## config.mk

```make
export PLATFORM = ihp-sg13g2
export DESIGN_NAME = fc2_relu_seq
export DESIGN_NICKNAME = d
export VERILOG_FILES = /design/src/rtl/fc2_relu_seq.sv
export SDC_FILE = /design/constraint.sdc
export NUM_CORES = 1
export LEC_CHECK = 0
export BUFFER_PORTS_ARGS = -buffer_cell sg13g2_buf_2
export CORE_ASPECT_RATIO = 2
export CORE_MARGIN = 25
export CORE_UTILIZATION = 35
export CTS_CLUSTER_DIAMETER = 100
export CTS_CLUSTER_SIZE = 7
export DETAILED_ROUTE_END_ITERATION = 12
export GPL_TIMING_DRIVEN = 0
export PLACE_DENSITY_LB_ADDON = 0.05
export REMOVE_ABC_BUFFERS = 1
export SLEW_MARGIN = 0
export SYNTH_ARGS = -nofsm -noshare
export SYNTH_HDL_FRONTEND = slang
export SYNTH_SLANG_ARGS = --single-unit
```

## constraint.sdc

```tcl
create_clock -name clk -period 4.65 [get_ports clk]
set_input_delay 0.465 -clock clk [delete_from_list [all_inputs] [get_ports clk]]
set_output_delay 0.465 -clock clk [all_outputs]
set_load 0.02 [all_outputs]
```

## src/rtl/fc2_relu_seq.sv

```systemverilog
// fc2_relu_seq: 4-to-8 fully connected expansion with bias, ReLU and saturation,
// time-multiplexed over one multiplier (one product per cycle, S7.8 fixed point).
`default_nettype none

module fc2_relu_seq #(
    parameter int IN_DIM          = 4,
    parameter int OUT_DIM         = 8,
    parameter int FRACTIONAL_BITS = 8
) (
    input  logic               clk,
    input  logic               rst,
    input  logic               i_start,
    input  logic signed [15:0] i_x [0:IN_DIM-1],
    output logic               o_busy,
    output logic               o_done_tick,
    output logic signed [15:0] o_y [0:OUT_DIM-1]
);

    localparam int IW = $clog2(OUT_DIM);
    localparam int JW = $clog2(IN_DIM);
    localparam logic [IW-1:0] LAST_I = IW'(OUT_DIM - 1);
    localparam logic [JW-1:0] LAST_J = JW'(IN_DIM - 1);

    // W[i][j] = 32*(j+1) - 24*i
    localparam logic signed [15:0] W_ROM [0:OUT_DIM-1][0:IN_DIM-1] = '{
        '{ 16'sd32,    16'sd64,    16'sd96,   16'sd128},
        '{ 16'sd8,     16'sd40,    16'sd72,   16'sd104},
        '{-16'sd16,    16'sd16,    16'sd48,   16'sd80 },
        '{-16'sd40,   -16'sd8,     16'sd24,   16'sd56 },
        '{-16'sd64,   -16'sd32,    16'sd0,    16'sd32 },
        '{-16'sd88,   -16'sd56,   -16'sd24,   16'sd8  },
        '{-16'sd112,  -16'sd80,   -16'sd48,  -16'sd16 },
        '{-16'sd136,  -16'sd104,  -16'sd72,  -16'sd40 }
    };

    localparam logic signed [15:0] B_ROM [0:OUT_DIM-1] = '{
        16'sd1, 16'sd3, 16'sd5, 16'sd7, 16'sd9, 16'sd11, 16'sd13, 16'sd15
    };

    localparam logic signed [31:0] ROUND_HALF = 32'sd1 <<< (FRACTIONAL_BITS - 1);
    localparam logic signed [31:0] SAT_MAX    = 32'sd32767;

    typedef enum logic [1:0] {
        S_IDLE  = 2'd0,
        S_MAC   = 2'd1,
        S_FINAL = 2'd2,
        S_DONE  = 2'd3
    } state_t;

    state_t state;
    state_t state_nxt;

    logic signed [15:0] x_q [0:IN_DIM-1];
    logic [IW-1:0]      i_idx;
    logic [JW-1:0]      j_idx;
    logic signed [31:0] acc;

    logic signed [31:0] x_ext;
    logic signed [31:0] w_ext;
    logic signed [31:0] product;
    logic signed [31:0] term;
    logic signed [31:0] sum;
    logic signed [15:0] sat_val;

    // Round-half-up rescale of the S15.16 product back to S7.8
    assign x_ext   = 32'(x_q[j_idx]);
    assign w_ext   = 32'(W_ROM[i_idx][j_idx]);
    assign product = x_ext * w_ext;
    assign term    = (product + ROUND_HALF) >>> FRACTIONAL_BITS;
    assign sum     = acc + 32'(B_ROM[i_idx]);

    always_comb begin
        sat_val = sum[15:0];
        if (sum < 32'sd0) begin
            sat_val = 16'sd0;
        end else if (sum > SAT_MAX) begin
            sat_val = 16'sd32767;
        end
    end

    always_comb begin
        state_nxt   = state;
        o_busy      = 1'b1;
        o_done_tick = 1'b0;
        case (state)
            S_IDLE: begin
                o_busy = 1'b0;
                if (i_start) begin
                    state_nxt = S_MAC;
                end
            end
            S_MAC: begin
                if (j_idx == LAST_J) begin
                    state_nxt = S_FINAL;
                end
            end
            S_FINAL: begin
                state_nxt = (i_idx == LAST_I) ? S_DONE : S_MAC;
            end
            S_DONE: begin
                o_done_tick = 1'b1;
                state_nxt   = S_IDLE;
            end
            default: begin
                state_nxt = S_IDLE;
            end
        endcase
    end

    always_ff @(posedge clk or posedge rst) begin
        if (rst) begin
            state <= S_IDLE;
            i_idx <= '0;
            j_idx <= '0;
            acc   <= '0;
            for (int k = 0; k < IN_DIM; k++) begin
                x_q[k] <= '0;
            end
            for (int k = 0; k < OUT_DIM; k++) begin
                o_y[k] <= '0;
            end
        end else begin
            state <= state_nxt;
            case (state)
                S_IDLE: begin
                    // Capture so later changes on i_x cannot disturb this run
                    if (i_start) begin
                        for (int k = 0; k < IN_DIM; k++) begin
                            x_q[k] <= i_x[k];
                        end
                        i_idx <= '0;
                        j_idx <= '0;
                        acc   <= '0;
                    end
                end
                S_MAC: begin
                    acc <= acc + term;
                    if (j_idx != LAST_J) begin
                        j_idx <= j_idx + JW'(1);
                    end
                end
                S_FINAL: begin
                    o_y[i_idx] <= sat_val;
                    acc        <= '0;
                    j_idx      <= '0;
                    if (i_idx != LAST_I) begin
                        i_idx <= i_idx + IW'(1);
                    end
                end
                default: begin
                end
            endcase
        end
    end

endmodule

`default_nettype wire

```

==> key figures, run 1 <==
Floorplanning
  • Die height: 507 um
  • Die X: 279 um
  • Core area: between 100000 and 150000 um^2
  • IO Pins: 197
  • Die area: 141000 um^2
  • Tapcells: 0
  • # rows: 120
  • Starting Density: 0.353

Timing
  • Clk_skew: 0.0124 ns
  • Unrepaired setup endpoints after global routing: true
  • Worst slew margin: 0.808
  • Max-fanout violation count: 0
  • Final hold vios: 0
  • Highest Clock Rate: 0.196 GHz
  • Final period utilization: 1.10
  • Slew at the pin closest to its max-slew limit: between 0.4 and 0.5 ns
  • Min cycle time layout: 5.11 ns
  • Max Slew Vio Count: 0
  • Setup WS post-layout: -0.464 ns
  • Fin Hold WS: between 0.3 and 0.4 ns
  • Setup-failing EPs final: 19

Clocking
  • CTS H-tree depth: 3
  • Worst skew pair latency: 0.28 ns
  • # clock sinks: 223
  • CTS buffer count: 42
  • Worst-case clock buffer depth: 3
  • Root Driver: buf_16
  • TritonCTS clock tree: done
  • Clock transition at the registers of the reported paths: 0.03 ns

Yosys
  • Syn Area/Cell: 14.4 um^2
  • Count leader, synth: nand2_1
  • Post-synthesis sequential area ratio: 0.299
  • Top FF cell, synth: dfrbpq_1
  • Synth area leaders: dfrbpq_1, mux2_1, xnor2_1, o21ai_1, nand2_1
  • Top post-synthesis cells by count: nand2_1, mux2_1, dfrbpq_1
  • Biggest area consumer among synthesized cells: dfrbpq_1
  • Yosys warns: 1
  • Synth top area share: 0.299
  • Post-Synthesis Cells: 2543
  • FF+latch count, synth: 223
  • Post-synth design cell area: 36600 um^2
  • Synth cell types: 43

Route
  • DR pass1 iterations: 5
  • Antenna Nets Post-Route: 0
  • WL Metal3: 37.3 mm
  • Vias per std cell: 6.59
  • Wire per inst: ~34 um
  • Drt first-iter violations: 1380
  • Final WL: 103 mm
  • Vias: 20100
  • WL Metal2: 56.5 mm
  • Drt drc: 0
  • Metal4 WL: 9.23 mm

Worst setup path
  • Crit. End Element: flop
  • Critical Setup Path Class: reg -> reg
  • Most frequent CP cell: xnor2_1
  • Peak per-stage delay on the critical path: 0.21 ns
  • Slowest CP cell: mux2_1
  • Critical Path AT: ~5.3 ns
  • Critical path fanouts, max: 8
  • Worst path required time: 4.81 ns
  • CP Launch Type: flop

GRT
  • Grt total ovfl: 0
  • First-pass GRT wire length: 149 mm
  • Vias in the first global route: roughly 19000
  • Largest net degree at the start of global routing: 9
  • Initial antenna violation count: 1
  • Gr usage total: 0.0933

Finish
  • # diodes: 0
  • Final Non-Filler Cells: 3045
  • Layout area overhead: 18.3%
  • Nets@finish: just over 3000
  • Share of cells above drive strength 1: 0.175

Placed design
  • Hpwl dp: ~80 mm
  • Port buffer count: 188
  • Inst Count DP: 2662
  • GPL Wtd Cong: 0.542

Run
  • Max-cap violations: 0

Status
  • Failing checks: setup timing
  • Outcome: complete, but fails checks

Worst hold path
  • Hold Path Class: reg -> reg
layer usage:
metal | GRT usage | up-vias | part of all wire
Metal1 | - | 9870 | -
Metal2 | 0.251 | 9330 | 0.55
Metal3 | 0.119 | 860 | 0.36
Metal4 | 0.0181 | 18 | 0.089
Metal5 | 0 | - | 0.00052
placed cells by master, fill, tap and decap left out, drive strengths merged:
cell type,netlist,final
a21o,61,61
a21oi,165,165
a221oi,40,40
a22oi,70,70
and2,64,64
and3,25,25
and4,4,4
buf,310,803
dfrbpq,223,223
inv,78,80
mux2,234,234
mux4,18,18
nand2,242,242
nand2b,40,40
nand3,86,86
nand3b,9,9
nand4,31,31
nor2,197,197
nor2b,36,36
nor3,59,59
nor4,19,19
o21ai,203,203
or2,38,38
or3,19,19
or4,5,5
tielo,1,8
xnor2,198,198
xor2,68,68
timing repair:
item	in CTS	in global routing
setup buffers	293	82
endpoints found under the setup margin	151	71
hold buffers	0	0
resized for setup	266	54
pin swaps	148	93
cells by family after synthesis:
| family | count (synthesis) | share of synthesized area |
|---|---|---|
| simple gates | 874 | 0.208 |
| compound gates | 539 | 0.150 |
| buf+inv | 388 | 0.102 |
| xor+xnor | 266 | 0.106 |
| mux | 252 | 0.135 |
| flops | 223 | 0.299 |
| other cells | 1 | 0.000199 |
registers in the layout (all words and copies together), names as in the netlist:
signal  count
acc        32
state       2
j_idx       2
i_idx       3
o_y       120
x_q        64
metrics by stage:
stage	TNS, ns	util	area, um^2	setup WS, ns
detailed placement	-133.20	0.355	36700	-3.63
CTS	-5.67	0.411	42500	-0.326
finish	-7.42	0.418	43200	-0.464
global route	-15.59	0.418	43200	-0.824
floorplan	-24.26	-	33300	-1.26
global placement	-613.61	0.339	35000	-3.84
path summary, 6_finish.rpt:
path	start	endpoint	slack, ns	cells after the start
worst max-delay path	i_idx[0]	acc[30]	-0.46	41
worst min-delay path	acc[28]	acc[28]	0.31	2
worst max register to register	i_idx[0]	acc[30]	-0.46	41
worst min register to register	acc[28]	acc[28]	0.31	2
max in group asynchronous	rst	o_y[13]	2.64	8
min in group asynchronous	rst	state[0]	0.92	4
worst max-delay path, delay by kind of cell, from the launching register on:
family	cells	cell delay (ns)
muxes	1	0.21
DFF	1	0.19
xor gates and xnor gates	7	1.01
AOI/OAI and AO/OA	9	1.05
and+or+nand+nor	10	1.04
buffers and inverters	14	1.48
area by class of cell:
class	count	area [um^2]
Tie cell	8	58.1
Clock inverter	2	12.7
Sequential cell	223	10900
Inverter	78	450
Clock buffer	50	2270
Fill cell	6555	60200
Multi-Input combinational cell	1931	22200
Timing Repair Buffer	753	7300
Power of run 1 is left out: the tool's default activity adds up to more than one toggle a clock period on the data nets, which glitch-free logic cannot reach.
==> run 2: changes to the inputs <==
--- a/config.mk
+++ b/config.mk
@@ -15,6 +15,7 @@
 export GPL_TIMING_DRIVEN = 0
 export PLACE_DENSITY_LB_ADDON = 0.05
 export REMOVE_ABC_BUFFERS = 1
+export SETUP_SLACK_MARGIN = 0.5
 export SLEW_MARGIN = 0
 export SYNTH_ARGS = -nofsm -noshare
 export SYNTH_HDL_FRONTEND = slang
==> key figures, run 2 (synthesis results as in run 1) <==
Worst setup path
  • R2r endpoint: acc[1]
  • Flop-to-flop setup slack: -0.85 ns (-0.39 ns)
  • WP buf/inv: 46 (+32)
  • CP Launch Type: flop
  • Slowest CP cell: dfrbpq_2
  • Critical Setup Path Class: reg -> reg
  • R2r startpoint: i_idx[1]
  • Crit. End Element: flop
  • Most frequent CP cell: buf_1
  • Critical Path AT: 5.66 ns (+0.38 ns)
  • Worst R2R Path Depth: 62 (+51%)
  • Peak per-stage delay on the critical path: 0.20 ns (about the same)
  • Worst path required time: 4.80 ns (about the same)
  • Critical path fanouts, max: 8 (unchanged)
  • Top Family by Delay on Critical Path: buffers and inverters

Timing
  • Setup-failing EPs final: 24 (+5)
  • Max-fanout violation count: 0 (unchanged)
  • Final period utilization: 1.18 (+0.0839)
  • Highest Clock Rate: 0.182 GHz (-7.1%)
  • Max Slew Vio Count: 0 (unchanged)
  • Final hold vios: 0 (unchanged)
  • Worst slew margin: 0.789 (-0.0184)
  • Slew at the pin closest to its max-slew limit: 0.528 ns (+0.0460 ns)
  • Unrepaired setup endpoints after global routing: true
  • Min cycle time layout: 5.50 ns (+0.390 ns)
  • Clk_skew: 0.0126 ns (+0.000270 ns)
  • Fin Hold WS: 0.308 ns (+0.000458 ns)
  • Setup WS post-layout: -0.854 ns (-0.390 ns)
  • Total Neg Setup Slack: -12.57 ns (-5.15 ns)

Route
  • Vias per std cell: 6.60 (about the same)
  • Drt drc: 0 (unchanged)
  • DR pass1 iterations: 5 (unchanged)
  • Metal4 WL: 9.69 mm (+5.0%)
  • WL Metal3: 37.6 mm (+0.66%)
  • Final WL: 104 mm (+0.91%)
  • Drt first-iter violations: 1603 (+16%)
  • Wire per inst: 33.7 um (-0.63%)
  • Antenna Nets Post-Route: 0 (unchanged)
  • Vias: 20400 (+1.6%)
  • WL Metal2: 56.7 mm (+0.34%)

GRT
  • Vias in the first global route: 19300 (+1.3%)
  • Initial antenna violation count: 1 (unchanged)
  • Largest net degree at the start of global routing: 9 (unchanged)
  • Grt total ovfl: 0 (unchanged)
  • Gr usage total: 0.0941 (+0.000806)
  • First-pass GRT wire length: 150 mm (+0.86%)

Floorplanning
  • Die area: 141000 um^2 (unchanged)
  • # rows: 120 (unchanged)
  • Die height: 507 um (unchanged)
  • Tapcells: 0 (unchanged)
  • Core area: 103000 um^2 (unchanged)
  • Starting Density: 0.353 (unchanged)
  • Die X: 279 um (unchanged)
  • IO Pins: 197 (unchanged)

Placed design
  • Hpwl dp: 81.3 mm (unchanged)
  • Port buffer count: 188 (unchanged)
  • GPL Wtd Cong: 0.542 (unchanged)
  • Post-DP Area: 36700 um^2 (unchanged)

Worst hold path
  • Hold Startpoint: acc[28]
  • Worst Hold Path Cells: 2 (unchanged)
  • Hold Path Sink: acc[28]
  • Hold Path Class: reg -> reg

Clocking
  • Worst skew pair latency: 0.28 ns (about the same)
  • Root Driver: buf_16
  • # clock sinks: 223 (unchanged)
  • Worst-case clock buffer depth: 3 (unchanged)
  • CTS Hold Bufs: 0 (unchanged)
  • TritonCTS clock tree: done
  • CTS H-tree depth: 3 (unchanged)
  • CTS buffer count: 42 (unchanged)
  • Clock transition at the registers of the reported paths: 0.03 ns (about the same)

Finish
  • Commonest cells after routing, fill and taps aside: buf_1, buf_2, mux2_1
  • Fill cells: 6498 (-0.87%)
  • Commonest non-fill, non-tap cell in the layout: buf_1
  • Final Cell Area: 43800 um^2 (+1.2%)
  • Layout area overhead: 19.7%
  • Share of cells above drive strength 1: 0.190 (+0.0148)
  • Largest reg by FF count: o_y
  • Max FFs per register: 120 (unchanged)
  • Nets@finish: 3151 (+1.5%)
  • # diodes: 0 (unchanged)
  • Top Registers: o_y: 120 flops, x_q: 64 flops, acc: 32 flops

Status
  • Outcome: complete, but fails checks
  • Failing checks: setup timing

Run
  • Max-cap violations: 0 (unchanged)
==> run 2: per-layer routing <==
| metal | share of wire | global-route usage | vias to the layer above |
|---|---|---|---|
| Metal5 | 0.00089 | 0 | - |
| Metal2 | 0.54 | 0.253 | 9499 |
| Metal3 | 0.36 | 0.119 | 939 |
| Metal1 | - | - | 9958 |
| Metal4 | 0.093 | 0.0187 | 12 |
==> run 2: worst max-delay path by stage <==
stage              from  endpoint  slack, ns  depth (start not counted)
6_report       i_idx[1]    acc[1]      -0.85                         62
5_1_grt        i_idx[1]    acc[1]      -1.18                         60
4_1_cts        j_idx[1]    acc[5]      -0.40                         57
3_5_place_dp   j_idx[0]   acc[17]      -3.63                         38
3_3_place_gp   j_idx[0]   acc[22]      -3.84                         26
2_1_floorplan  j_idx[1]   acc[17]      -1.26                         27
==> run 2: per-stage QoR <==
stage,setup slack (ns),std cells,util
2_1_floorplan,-1.26,2240,-
3_3_place_gp,-3.84,2428,0.339
3_5_place_dp,-3.63,2662,0.355
4_1_cts,-0.397,3053,0.417
5_1_grt,-1.18,3092,0.423
6_report,-0.854,3092,0.423
==> run 2: final cells by class <==
class	count	area [um^2]	share of cell area
Inverter	78	454	0.0104
Multi-Input combinational cell	1931	22300	0.509
Sequential cell	223	10900	0.250
Timing Repair Buffer	800	7750	0.177
Clock buffer	50	2270	0.0518
Tie cell	8	58.1	0.00133
Clock inverter	2	12.7	0.000290
==> run 2: repair_timing <==
item	4_1_cts	5_1_grt
gates resized for setup	289	78
pin swaps	172	69
setup buffers	339	39
hold endpoints to repair	0	0
endpoints found under the setup margin	152	148
==> run 2: worst min-delay path: cells and delay by family, from the launching register on <==
family	cells	cell delay (ns)
simple gates	2	0.09
flops	1	0.17
Power of run 2 is left out for the same reason.
==> run 3: changes to the inputs <==
==> config.mk (replaced) <==
export PLATFORM = ihp-sg13g2
export DESIGN_NAME = fc2_relu_seq
export DESIGN_NICKNAME = d
export VERILOG_FILES = /design/src/rtl/fc2_relu_seq.sv
export SDC_FILE = /design/constraint.sdc
export NUM_CORES = 1
export LEC_CHECK = 0
export CORE_ASPECT_RATIO = 2
export CORE_MARGIN = 25
export CORE_UTILIZATION = 35
export CTS_CLUSTER_DIAMETER = 100
export CTS_CLUSTER_SIZE = 7
export DETAILED_ROUTE_END_ITERATION = 12
export DONT_BUFFER_PORTS = 1
export GPL_TIMING_DRIVEN = 0
export PLACE_DENSITY_LB_ADDON = 0.05
export REMOVE_ABC_BUFFERS = 1
export SETUP_SLACK_MARGIN = 0.5
export SYNTH_ARGS = -nofsm -noshare
export SYNTH_HDL_FRONTEND = slang
export SYNTH_SLANG_ARGS = --single-unit
==> key figures, run 3 (synthesis results as in run 1) <==
Route
  • Vias: 19100 (-6.6%)
  • Vias per std cell: 6.73 (+2.0%)
  • Wire per inst: 35.3 um (+4.7%)
  • Drt drc: 0 (unchanged)
  • Drt first-iter violations: 1290 (-20%)
  • Final WL: 99.8 mm (-4.1%)
  • DR pass1 iterations: 5 (unchanged)
  • Antenna Nets Post-Route: 0 (unchanged)

Worst setup path
  • Critical Path AT: 5.61 ns (-0.05 ns)
  • Crit. End Element: flop
  • Top Family by Delay on Critical Path: buffers and inverters
  • Slowest CP cell: xor2_1
  • WP buf/inv: 48 (+4.3%)
  • Peak per-stage delay on the critical path: 0.20 ns (about the same)
  • Critical Setup Path Class: reg -> reg
  • Most frequent CP cell: buf_1
  • CP startpoint: j_idx[1]
  • Worst path required time: 4.80 ns (about the same)
  • Critical path fanouts, max: 6 (-2)
  • R2r startpoint: j_idx[1]
  • CP Launch Type: flop

Timing
  • Max Slew Vio Count: 0 (unchanged)
  • Min cycle time layout: 5.46 ns (-0.0468 ns)
  • Max-fanout violation count: 0 (unchanged)
  • Worst slew margin: 0.805 (+0.0157)
  • Highest Clock Rate: 0.183 GHz (+0.86%)
  • Setup WS post-layout: -0.807 ns (+0.0468 ns)
  • Setup-failing EPs final: 25 (+4.2%)
  • Clk_skew: 0.0118 ns (-0.000801 ns)
  • Final period utilization: 1.17 (-0.0101)
  • Slew at the pin closest to its max-slew limit: 0.489 ns (-0.0393 ns)
  • Final hold vios: 0 (unchanged)
  • Unrepaired setup endpoints after global routing: true

GRT
  • Metal4 Track Usage GR: 0.0142 (-0.00453)
  • Vias in the first global route: 18300 (-5.2%)
  • Initial antenna violation count: 0 (-1)
  • Gr usage total: 0.0906 (-0.00348)
  • GR Layer Usage Metal2: 0.243 (-0.0105)
  • Metal3 GRT Util: 0.119 (-0.000435)
  • Largest net degree at the start of global routing: 9 (unchanged)
  • Most Crowded Layer GR: Metal2
  • Grt total ovfl: 0 (unchanged)
  • First-pass GRT wire length: 144 mm (-4.2%)

Finish
  • Layout area overhead: 13.0%
  • Fill cells: 6564 (+1.0%)
  • Commonest cells after routing, fill and taps aside: buf_1, nand2_1, mux2_1
  • Top Registers: o_y: 120 flops, x_q: 64 flops, acc: 32 flops
  • Share of cells above drive strength 1: 0.128 (-0.0622)
  • Commonest non-fill, non-tap cell in the layout: buf_1
  • Nets@finish: 2888 (-8.3%)
  • Max FFs per register: 120 (unchanged)
  • Final core utilization: 0.399 (-0.0237)
  • Largest reg by FF count: o_y

Worst hold path
  • Hold Startpoint: i_x[19]
  • Hold Path Class: in -> reg

Clocking
  • Worst skew pair latency: 0.28 ns (about the same)
  • CTS Hold Bufs: 0 (unchanged)
  • CTS buffer count: 42 (unchanged)
  • CTS H-tree depth: 3 (unchanged)
  • Root Driver: buf_16
  • # clock sinks: 223 (unchanged)
  • TritonCTS clock tree: done
  • Clock transition at the registers of the reported paths: 0.02 ns (about the same)
  • Worst-case clock buffer depth: 3 (unchanged)

Status
  • Failing checks: setup timing
  • Outcome: complete, but fails checks

Placed design
  • Port buffer count: 0 (-100%)
  • GPL Wtd Cong: 0.538 (-0.78%)
  • Hpwl dp: 79.6 mm (-2.0%)

Floorplanning
  • Starting Density: 0.353 (unchanged)
  • # rows: 120 (unchanged)
  • Tapcells: 0 (unchanged)
  • IO Pins: 197 (unchanged)
  • Die height: 507 um (unchanged)
  • Die X: 279 um (unchanged)
  • Die area: 141000 um^2 (unchanged)
  • Core area: 103000 um^2 (unchanged)

Run
  • Max-cap violations: 0 (unchanged)
[run 3: changes by cell type in the layout (fill, tap and decap cells not counted), moves of 4 or more]
cell,previous run,this run
buf_2,318,103
buf_1,397,355
nand2_1,229,233
nand2_2,13,9
[run 3: final cells by class]
type                    count  area (um^2)  share of cell area
repair buffers            537         5330               0.129
clock inverters             1         7.26            0.000176
flip-flops and latches    223        10900               0.265
inverters                  78          448              0.0108
multi-input cells        1931        22300               0.539
tie cells                   8         58.1             0.00141
diodes                      1         5.44            0.000132
clock buffers              51         2270              0.0549
[run 3: repair_timing]
item / in CTS / in global routing
pin swaps: 130 / 61
endpoints found under the setup margin: 152 / 149
cloned: 0 / 0
setup buffers: 253 / 52
gates resized for setup: 253 / 74
[run 3: stage by stage]
stage	hold slack, ns	instance area, um^2	setup slack [ns]	TNS [ns]	std cells
after floorplan	0.279	33300	-1.26	-24.26	2240
after global placement	0.304	33300	-3.81	-598.70	2240
after global routing	0.224	41300	-1.13	-20.18	2829
after detailed placement	0.306	35000	-3.36	-128.98	2472
after CTS	0.225	40600	-0.455	-8.42	2777
final	0.310	41300	-0.807	-10.82	2830
[run 3: layer usage]
metal | vias up | routed length, um
Metal1 | 9449 | -
Metal2 | 8871 | 55000
Metal3 | 720 | 37200
Metal4 | 12 | 7570
Metal5 | - | 14
[run 3: final timing paths]
check | end | slack, ns | cells after the start
hold / removal | x_q[19] | 0.31 | 1
max in group asynchronous | o_y[97] | 2.81 | 6
setup reg to reg | acc[1] | -0.81 | 63
hold reg to reg | x_q[27] | 0.31 | 1
min in group asynchronous | acc[5] | 0.90 | 3
setup / recovery | acc[1] | -0.81 | 63
Power of run 3 is left out for the same reason.
